===== config.mk =====
export PLATFORM = asap7
export DESIGN_NAME = pht_update_scheduler
export DESIGN_NICKNAME = d
export VERILOG_FILES = /design/src/rtl/pht_update_scheduler_pkg.sv /design/src/rtl/pht_update_fifo.sv /design/src/rtl/pht_update_scheduler.sv
export SDC_FILE = /design/constraint.sdc
export NUM_CORES = 1
export LEC_CHECK = 0
export BUFFER_PORTS_ARGS = -buffer_cell BUFx2_ASAP7_75t_R
export CAP_MARGIN = 20
export CORE_MARGIN = 1
export CORE_UTILIZATION = 40
export CORNER = TC
export CTS_CLUSTER_SIZE = 40
export DETAILED_ROUTE_END_ITERATION = 16
export GPL_ROUTABILITY_DRIVEN = 0
export GPL_TIMING_DRIVEN = 0
export SETUP_SLACK_MARGIN = 15.0
export SLEW_MARGIN = 20
export SYNTH_ARGS = -nofsm -noshare
export SYNTH_HDL_FRONTEND = slang
export SYNTH_SLANG_ARGS = --single-unit

===== constraint.sdc =====
# times in ps, capacitances in fF
create_clock -name clk -period 570 [get_ports clk]
set_clock_uncertainty 10 [all_clocks]
set_input_delay 114 -clock clk [delete_from_list [all_inputs] [get_ports clk]]
set_output_delay 114 -clock clk [all_outputs]
set_load 0.5 [all_outputs]

===== src/rtl/pht_update_scheduler_pkg.sv =====
// Shared fetch-unit types for the PHT update path: index/counter widths,
// the queued update entry and the scheduler state encoding.
package pht_update_scheduler_pkg;

    localparam int PHT_INDEX_WIDTH       = 8;
    localparam int PHT_ENTRY_WIDTH       = 2;
    localparam int PHT_UPDATE_QUEUE_SIZE = 32;
    localparam int PHT_UPDATE_WIDTH      = 2;
    localparam int PHT_STARVE_LIMIT      = 16;

    typedef logic [PHT_INDEX_WIDTH-1:0] PHT_IndexPath;
    typedef logic [PHT_ENTRY_WIDTH-1:0] PHT_EntryPath;

    typedef struct packed {
        PHT_IndexPath idx;
        PHT_EntryPath val;
    } PhtUpdateEntry;

    typedef enum logic [1:0] {
        IDLE  = 2'd0,
        DRAIN = 2'd1,
        FORCE = 2'd2
    } PhtUpdSchedState;

endpackage


===== src/rtl/pht_update_fifo.sv =====
// Multi-push / single-pop circular buffer of PHT updates. Valid push lanes are
// compacted in lane order onto the tail; the count tells full apart from empty.
module pht_update_fifo
    import pht_update_scheduler_pkg::*;
#(
    parameter int UPD_WIDTH  = PHT_UPDATE_WIDTH,
    parameter int QUEUE_SIZE = PHT_UPDATE_QUEUE_SIZE,
    localparam int AW = $clog2(QUEUE_SIZE),
    localparam int CW = $clog2(QUEUE_SIZE) + 1
) (
    input  logic                            clk,
    input  logic                            rst,
    input  logic          [UPD_WIDTH-1:0]   pushValid,
    input  PhtUpdateEntry [UPD_WIDTH-1:0]   pushData,
    input  logic                            popEn,
    output PhtUpdateEntry                   headData,
    output logic          [CW-1:0]          count,
    output logic                            empty
);

    PhtUpdateEntry     mem_q [QUEUE_SIZE];
    logic [AW-1:0]     head_q;
    logic [AW-1:0]     tail_q;
    logic [CW-1:0]     count_q;
    logic [AW-1:0]     laneSlot [UPD_WIDTH];
    logic [CW-1:0]     pushCnt;

    // Each valid lane lands after the valid lanes below it, skipping gaps.
    always_comb begin
        pushCnt = '0;
        for (int i = 0; i < UPD_WIDTH; i++) begin
            laneSlot[i] = tail_q + pushCnt[AW-1:0];
            if (pushValid[i]) begin
                pushCnt = pushCnt + CW'(1);
            end
        end
    end

    always_ff @(posedge clk) begin
        for (int i = 0; i < UPD_WIDTH; i++) begin
            if (pushValid[i]) begin
                mem_q[laneSlot[i]] <= pushData[i];
            end
        end
    end

    always_ff @(posedge clk or posedge rst) begin
        if (rst) begin
            head_q  <= '0;
            tail_q  <= '0;
            count_q <= '0;
        end else begin
            head_q  <= head_q + AW'(popEn);
            tail_q  <= tail_q + pushCnt[AW-1:0];
            count_q <= count_q + pushCnt - CW'(popEn);
        end
    end

    assign headData = mem_q[head_q];
    assign count    = count_q;
    assign empty    = (count_q == '0);

endmodule


===== src/rtl/pht_update_scheduler.sv =====
// Shares the single-ported PHT between fetch reads and queued commit updates,
// forcing a drain when fetch starves the queue. Optional PHT_UPDATE_BYPASS_EN
// sends lane 0 straight to the write port when the queue is empty and idle.
module pht_update_scheduler
    import pht_update_scheduler_pkg::*;
#(
    parameter int UPD_WIDTH    = PHT_UPDATE_WIDTH,
    parameter int QUEUE_SIZE   = PHT_UPDATE_QUEUE_SIZE,
    parameter int STARVE_LIMIT = PHT_STARVE_LIMIT,
    localparam int CW = $clog2(QUEUE_SIZE) + 1
) (
    input  logic                                  clk,
    input  logic                                  rst,
    input  logic [UPD_WIDTH-1:0]                  updValid,
    input  logic [UPD_WIDTH*PHT_INDEX_WIDTH-1:0]  updIndex,
    input  logic [UPD_WIDTH*PHT_ENTRY_WIDTH-1:0]  updValue,
    output logic                                  updReady,
    input  logic                                  fetchRead,
    output logic                                  fetchStall,
    output logic                                  phtWE,
    output logic [PHT_INDEX_WIDTH-1:0]            phtWA,
    output logic [PHT_ENTRY_WIDTH-1:0]            phtWV,
    output logic [CW-1:0]                         queueCount,
    output logic                                  overflow
);

    localparam int SW = $clog2(STARVE_LIMIT + 1);

    PhtUpdSchedState               state_q, state_d;
    logic [SW-1:0]                 starve_q, starve_d;
    logic                          phtWE_q;
    PHT_IndexPath                  phtWA_q;
    PHT_EntryPath                  phtWV_q;
    logic                          overflow_q;

    PhtUpdateEntry [UPD_WIDTH-1:0] laneEntry;
    logic [UPD_WIDTH-1:0]          pushValid;
    logic                          pushAny;
    logic                          popEn;
    logic                          bypassTake;
    logic                          fifoEmpty;
    PhtUpdateEntry                 headEntry;
    logic [CW-1:0]                 fifoCount;
    logic [CW-1:0]                 freeSlots;

    // Readiness is judged on the pre-pop count, so a same-cycle pop earns no credit.
    assign freeSlots = CW'(QUEUE_SIZE) - fifoCount;
    assign updReady  = (freeSlots >= CW'(UPD_WIDTH));

    always_comb begin
        for (int i = 0; i < UPD_WIDTH; i++) begin
            laneEntry[i].idx = updIndex[i*PHT_INDEX_WIDTH +: PHT_INDEX_WIDTH];
            laneEntry[i].val = updValue[i*PHT_ENTRY_WIDTH +: PHT_ENTRY_WIDTH];
        end
    end

`ifdef PHT_UPDATE_BYPASS_EN
    assign bypassTake = fifoEmpty && !fetchRead && updValid[0] && updReady;
`else
    assign bypassTake = 1'b0;
`endif

    always_comb begin
        pushValid = updReady ? updValid : '0;
        pushValid[0] = pushValid[0] & ~bypassTake;
    end

    assign pushAny = |pushValid;

    pht_update_fifo #(
        .UPD_WIDTH  (UPD_WIDTH),
        .QUEUE_SIZE (QUEUE_SIZE)
    ) u_fifo (
        .clk       (clk),
        .rst       (rst),
        .pushValid (pushValid),
        .pushData  (laneEntry),
        .popEn     (popEn),
        .headData  (headEntry),
        .count     (fifoCount),
        .empty     (fifoEmpty)
    );

    always_ff @(posedge clk or posedge rst) begin
        if (rst) begin
            state_q  <= IDLE;
            starve_q <= '0;
        end else begin
            state_q  <= state_d;
            starve_q <= starve_d;
        end
    end

    // Fetch owns the port except in FORCE; the last pop with no refill returns to IDLE.
    always_comb begin
        state_d    = state_q;
        starve_d   = starve_q;
        popEn      = 1'b0;
        fetchStall = 1'b0;
        case (state_q)
            IDLE: begin
                if (pushAny) begin
                    state_d = DRAIN;
                end
            end
            DRAIN: begin
                if (fifoEmpty) begin
                    state_d  = IDLE;
                    starve_d = '0;
                end else if (!fetchRead) begin
                    popEn    = 1'b1;
                    starve_d = '0;
                    if ((fifoCount == CW'(1)) && !pushAny) begin
                        state_d = IDLE;
                    end
                end else begin
                    starve_d = starve_q + SW'(1);
                    if (starve_q == SW'(STARVE_LIMIT - 1)) begin
                        state_d = FORCE;
                    end
                end
            end
            FORCE: begin
                fetchStall = 1'b1;
                popEn      = !fifoEmpty;
                starve_d   = '0;
                if ((fifoCount <= CW'(1)) && !pushAny) begin
                    state_d = IDLE;
                end else begin
                    state_d = DRAIN;
                end
            end
            default: begin
                state_d  = IDLE;
                starve_d = '0;
            end
        endcase
    end

    always_ff @(posedge clk or posedge rst) begin
        if (rst) begin
            phtWE_q    <= 1'b0;
            phtWA_q    <= '0;
            phtWV_q    <= '0;
            overflow_q <= 1'b0;
        end else begin
            phtWE_q <= popEn | bypassTake;
            if (popEn) begin
                phtWA_q <= headEntry.idx;
                phtWV_q <= headEntry.val;
            end else if (bypassTake) begin
                phtWA_q <= laneEntry[0].idx;
                phtWV_q <= laneEntry[0].val;
            end
            if ((|updValid) && !updReady) begin
                overflow_q <= 1'b1;
            end
        end
    end

    assign phtWE      = phtWE_q;
    assign phtWA      = phtWA_q;
    assign phtWV      = phtWV_q;
    assign queueCount = fifoCount;
    assign overflow   = overflow_q;

endmodule


==> reports/qor.csv, run 1 <==
stage;metric;value;unit
placed_design;placed_cells_incl_taps;2431;
logic_synthesis;synth.avg_cell_area;0.129;um2
setup_path;crit_path_start_kind;register;
setup_path;cp_slowest_cell;DFFASRHQNx1;
route;drt_wl_total;10100;um
route;drt_iter0_drc;872;
floorplanning;design.die.area;791;um2
sta;max_slew_margin;57.3;%
floorplanning;io_pins;45;
logic_synthesis;synthAdderAreaFrac;0.0747;%
sta;hold_viol;0;
logic_synthesis;synth_area;273;um2
setup_path;reg2reg_to;u_fifo.count[4];
global_route;gr-total-overflow;0;
layout;fin_nets;2239;
route;via_per_inst;9.57;
route;dr.pass1.iters;6;
logic_synthesis;synthDominantCellAreaShare;34.2;%
setup_path;critical_path_class;register to register;
logic_synthesis;synth_top_cells_by_area;DFFHQNx1, AO222x2, OA211x2, NAND2x1, BUFx2;
clocking;path_clk_slew;18;ps
pwr;powerDensity;14900;mW/mm2
layout;design_area;294;um2
clocking;cts_setup_buffers;0;
clocking;htree_levels;1;
logic_synthesis;yosysSeqAreaShare;39.0;%
logic_synthesis;yosys.area_share.simple;16.9;%
placed_design;placedInstanceArea;285;um2
floorplanning;num_rows;96;
setup_path;startpoint;u_fifo.count[3];
clocking;cts_hold_buf;0;
job;cap_violations;0;
logic_synthesis;yosysUniqueCellTypes;36;
setup_path;r2r_start;u_fifo.count[3];
logic_synthesis;synth_compound_area_share;31.6;%
route;avgRoutedWirePerCell;4.09;um
floorplanning;start_util;40.4;%
sta;rsz0062_at_grt;false;
floorplanning;die_h;28.1;um
clocking;cts_inserted_buffers;21;
floorplanning;coreArea;676;um2
clocking;ctsResizeCount;0;
logic_synthesis;yosysTopAreaCell;DFFHQNx1;
sta;max_slew.worst_pin.slew;137;ps
route;vias;23612;
clocking;cts.sinks;355;
pwr;vdd_ir_drop_max;0.00357;V
logic_synthesis;synth_xor_area_share;1.12;%
sta;finalMaxSlewViolations;0;
pwr;leakage;237;nW
sta;post-route-period-util;85.7;%
setup_path;ff2ff_setup_slack;82;ps
sta;min_period;488;ps
logic_synthesis;synth_comb_area_leader;compound AO/OA/AOI/OAI gates;
floorplanning;die_w;28.1;um
sta;max_freq;2050;MHz
setup_path;path_cells;AND4x1, AND3x1, AO21x1, INVx1, XNOR2x2, AND2x2, FAx1, AND5x1, INVx1, AND2x2, XNOR2x2;
route;ant_nets;0;
layout;stdcell_count;2468;
setup_path;cp.required;643;ps
layout;fillers;3479;
run_status;status;finished clean;
placed_design;place_hpwl;7260;um
route;drc;0;
global_route;groute.usage.overall;14.6;%
sta;finalSetupTns;0;ps
global_route;grt_pass1_wl;13600;um
setup_path;critPathCaptureType;register;
clocking;clockBufferDepth;3;
setup_path;worstPathMaxFanout;8;
logic_synthesis;synthTopCellsByCount;INVx1, DFFHQNx1, BUFx2;
logic_synthesis;async_flop_share;9.86;%
logic_synthesis;ys_warn_count;1;
setup_path;arrival;562;ps
setup_path;cp-endpoint;u_fifo.count[4];
worst_hold_path;holdCritPathClass;input pin to asynchronous set/reset pin;
global_route;grt_max_degree;25;
logic_synthesis;ys_seq_elements;355;
clocking;worstSkewPairLatency;99;ps
sta;setup_viol;0;
layout;area_growth;7.54;%
logic_synthesis;synth_most_common_cell;INVx1;
clocking;cts_root_buffer;BUFx8;
logic_synthesis;synthCells;2112;
placed_design;port_buffers;43;
setup_path;cp_slowest_stage_delay;81;ps
global_route;grt_pass1_vias;19374;
setup_path;reg2regPathDepth;11;
layout;drive_gt1_share;34.3;%
logic_synthesis;ys.flop_type;DFFHQNx1;
layout;antenna_cells;0;
clocking;tritoncts;built;
[stage by stage]
| step | hold slack [ps] | util [%] | setup WS [ps] | power, mW |
|---|---|---|---|---|
| floorplan | 41.4 | - | 144 | 3.31 |
| global placement | 42.8 | 42.1 | 65.7 | 3.74 |
| detailed placement | 43.2 | 42.2 | 65.1 | 3.75 |
| CTS | 20.6 | 43.4 | 82.2 | 4.32 |
| global route | 21.6 | 43.4 | 63.3 | 4.45 |
| finish | 19.4 | 43.4 | 81.8 | 4.38 |
[logic make-up after synthesis]
| group | after synthesis |
|---|---|
| simple gates | 514 |
| fa+ha+maj | 1 |
| xor+xnor | 19 |
| compound gates | 680 |
| flops | 355 |
| other cells | 1 |
| buf+inv | 542 |
[routing by layer]
metal | wire (um) | GRT usage (%) | part of all wire [%]
M2 | 3350 | 33.1 | 33
M6 | 12 | 0 | 0.12
M4 | 1710 | 6.58 | 17
M5 | 398 | 3.73 | 3.9
M7 | 0 | 0 | 0
M3 | 4630 | 28.2 | 46
[how the worst min path moves through the flow]
stage                     cells past startpoint             endpoint  slack, ps
after floorplan                               1  u_fifo.mem_q[31][0]         41
after global placement                        1  u_fifo.mem_q[31][7]         43
after detailed placement                      1  u_fifo.mem_q[31][6]         43
after CTS                                     2          starve_q[4]         21
after global routing                          2                phtWE         22
final                                         2          starve_q[1]         19
[state kept, by name (all words and copies together) (netlist names)]
register and count:
u_fifo.tail_q 5, state_q 2, u_fifo.count 6, overflow 1, u_fifo.mem_q 320, phtWE 1, starve_q 5, phtWV 2
phtWA 8, u_fifo.head_q 5
[cells in the final DEF (no fill, tap or decap), types with 8 or more instances in the layout]
cell	instances
INVx1	325
DFFHQNx1	320
BUFx2	250
NAND2x1	186
OA211x2	173
AO222x2	139
AO21x1	116
OR3x1	104
NOR2x1	75
AO32x1	71
AND2x2	65
AO221x1	60
AND3x1	45
DFFASRHQNx1	35
TIEHIx1	35
AOI21x1	31
AO22x1	31
OA21x2	25
AO33x2	20
XNOR2x2	19
BUFx16f	18
AND4x1	12
AO21x2	10
OR2x2	8
[final cells by class]
class | count | area (um2) | area share (%)
plain buffers | 215 | 16.4 | 5.60
clock buffers | 35 | 8.44 | 2.87
clock inverters | 2 | 0.233 | 0.0794
inverters | 327 | 14.3 | 4.88
multi-input cells | 1214 | 136 | 46.2
flip-flops and latches | 355 | 107 | 36.3
well taps | 241 | 7.03 | 2.39
tie cells | 35 | 1.53 | 0.521
repair buffers | 44 | 3.40 | 1.16
[critical path: cells and delay by family, from the launching register on]
kind | cells | cell delay, ps
and+or+nand+nor | 5 | 176
adders and majority gates | 1 | 37
buffers and inverters | 2 | 59
DFF | 1 | 81
AOI/OAI and AO/OA | 1 | 36
xor gates and xnor gates | 2 | 69
[power by group]
group | switching, mW | internal [mW]
logic | 1.17 | 1.03
clock network | 0.275 | 0.307
registers | 0.210 | 1.38
No activity file was read; power rests on OpenSTA's default activity.
==> run 2: changes to the inputs <==
--- a/config.mk
+++ b/config.mk
@@ -14,6 +14,7 @@
 export DETAILED_ROUTE_END_ITERATION = 16
 export GPL_ROUTABILITY_DRIVEN = 0
 export GPL_TIMING_DRIVEN = 0
+export REMOVE_ABC_BUFFERS = 1
 export SETUP_SLACK_MARGIN = 15.0
 export SLEW_MARGIN = 20
 export SYNTH_ARGS = -nofsm -noshare
==> run 2 against run 1 <==
Clock-buffer cell count shrank 1. Sequential power about the same. First-iteration DRC count decreased by 15%. Core utilization decreased by 0.93 points. Final cell count decreased by 6.3%. Worst hold slack better by 7.2 ps. Worst setup slack got worse by 60 ps. Maximum frequency is 11% lower. Register-to-register slack worse by 60 ps. Critical path depth decreased by 5. Flip-flop and latch count is the same. Die area unchanged. Largest power group unchanged.
==> reports/qor.csv, run 2 (synthesis results as in run 1) <==
stage;metric;value;unit;change
run_status;status;finished clean;;
setup_path;worstPathMaxFanout;28;;+20
setup_path;startpoint;u_fifo.count[2];;
setup_path;arrival;616;ps;+54 ps
layout;drive_gt1_share;29.9;%;-4.4 points
route;drt_wl_total;7820;um;-23%
sta;max_slew.worst_pin.slew;218;ps;+81.8 ps
route;ant_nets;0;;unchanged
sta;rsz0062_at_grt;true;;
job;cap_violations;0;;unchanged
route;wl_m4;1080;um;-37%
route;drc;0;;unchanged
setup_path;crit_path_start_kind;register;;
clocking;path_clk_slew;18;ps;about the same
global_route;gr-total-overflow;0;;unchanged
layout;final_common_cell;INVx1;;
layout;stdcell_count;2313;;-6.3%
floorplanning;die_w;28.1;um;unchanged
floorplanning;die_h;28.1;um;unchanged
layout;fillers;3348;;-3.8%
placed_design;port_buffers;44;;+2.3%
global_route;grt_max_degree;45;;+80%
pwr;powerDensity;15000;mW/mm2;+0.71%
clocking;cts_inserted_buffers;22;;+4.8%
floorplanning;io_pins;45;;unchanged
placed_design;place_hpwl;5050;um;-30%
clocking;cts.sinks;355;;unchanged
pwr;vdd_ir_drop_max;0.00336;V;-5.8%
route;drt-m2-wl;2830;um;-16%
floorplanning;coreArea;676;um2;unchanged
sta;max_slew_margin;31.8;%;-26 points
layout;design_area;287;um2;-2.1%
sta;post-route-period-util;96.2;%;+11 points
sta;whs;26.5;ps;+7.16 ps
worst_hold_path;holdCritPathClass;input pin to asynchronous set/reset pin;;
route;via_per_inst;9.28;;-3.0%
layout;fin_util;42.5;%;-0.93 points
global_route;grt_pass1_wl;10900;um;-19%
route;drt_iter0_drc;743;;-15%
floorplanning;num_rows;96;;unchanged
pwr;leakage;231;nW;-2.4%
setup_path;critPathCaptureType;register;;
sta;hold_viol;0;;unchanged
layout;largest_reg_flops;320;;unchanged
layout;layout_common_cells;INVx1, DFFHQNx1, NAND2x1, OA211x2, AO222x2;;
route;avgRoutedWirePerCell;3.38;um;-17%
clocking;htree_levels;1;;unchanged
sta;setup_viol;0;;unchanged
global_route;grt_pass1_vias;17466;;-9.8%
layout;area_growth;5.24;%;
layout;fin_nets;2082;;-7.0%
route;dr.pass1.iters;4;;-2
clocking;cts_root_buffer;BUFx8;;
global_route;groute.usage.overall;11.1;%;-3.5 points
floorplanning;start_util;40.4;%;unchanged
setup_path;r2r_start;u_fifo.count[2];;
layout;antenna_cells;0;;unchanged
clocking;tritoncts;built;;
sta;max_freq;1820;MHz;-11%
setup_path;critical_path_class;register to register;;
route;wl_m3;3780;um;-18%
clocking;worstSkewPairLatency;97;ps;-2 ps
floorplanning;design.die.area;791;um2;unchanged
sta;min_period;549;ps;+60.3 ps
pwr;power.total;4.31;mW;-1.4%
sta;finalMaxSlewViolations;0;;unchanged
placed_design;placedInstanceArea;276;um2;-3.1%
clocking;clockBufferDepth;3;;unchanged
placed_design;placed_cells_incl_taps;2264;;-6.9%
setup_path;cp.required;637;ps;-6 ps
route;vias;21461;;-9.1%
==> run 2: changes by cell type in the layout (fill, tap and decap cells not counted), moves of 3 or more <==
cell / before / now
BUFx16f: 18 / 21
INVx3: 0 / 4
BUFx8: 7 / 3
BUFx6f: 4 / 48
BUFx2: 250 / 46
INVx1: 325 / 321
BUFx3: 7 / 1
==> run 2: layout make-up <==
type | instances | area [um2] | share of cell area, %
multi-input combinational | 1216 | 136 | 47.3
sequential | 355 | 107 | 37.1
inverter | 327 | 14.4 | 5.02
timing repair buffer | 99 | 11.8 | 4.10
clock buffer | 34 | 9.13 | 3.18
tap | 241 | 7.03 | 2.45
tie | 35 | 1.53 | 0.533
clock inverter | 6 | 0.860 | 0.299
==> run 2: final timing paths <==
kind                                            end  slack, ps  cells after the start
worst min-delay path                u_fifo.count[2]         27                      2
max in group asynchronous                  phtWV[0]        448                      3
worst max-delay path             u_fifo.mem_q[0][7]         21                      6
worst min register to register  u_fifo.mem_q[31][8]         42                      1
worst max register to register   u_fifo.mem_q[0][7]         21                      6
min in group clk                u_fifo.mem_q[31][8]         42                      1
==> run 2: repair_timing <==
item                                    4_1_cts  5_1_grt
hold buffers                                  0        0
hold endpoints to repair                      0        0
endpoints found under the setup margin       91      118
gates cloned                                  0        2
pin swaps                                     0        5
resized for setup                             5        3
setup buffers                                 0        7
==> run 2: worst max-delay path, stage by stage (launching register included) <==
cell and delay, ps:
DFFASRHQNx1 88, AND4x1 51, AND3x1 71, NOR2x2 59
OA211x2 97, AOI21x1 76, AO222x2 46
==> run 2: report_power, final <==
group / internal, mW / leakage [nW] / switching, mW
Combinational: 1.05 / 137 / 1.03
Clock: 0.343 / 15.0 / 0.286
Sequential: 1.38 / 79.4 / 0.223
Total: 2.77 / 231 / 1.54
==> run 2: metal layers <==
| layer | GRT usage, % | share of wire (%) | up-vias |
|---|---|---|---|
| M7 | 0 | 0 | - |
| M6 | 0 | 0.038 | 0 |
| M5 | 1.23 | 1.6 | 4 |
| M4 | 3.03 | 14 | 125 |
| M3 | 22.6 | 48 | 1852 |
| M2 | 27.1 | 36 | 11987 |
| M1 | - | - | 7493 |
==> run 2: stage by stage <==
| stage | setup TNS, ps | setup slack (ps) |
|---|---|---|
| global route | 0 | 6.79 |
| CTS | 0 | 15.8 |
| global placement | -22620 | -1100 |
| finish | 0 | 21.5 |
| floorplan | -11089 | -788 |
| detailed placement | -990 | -31.2 |
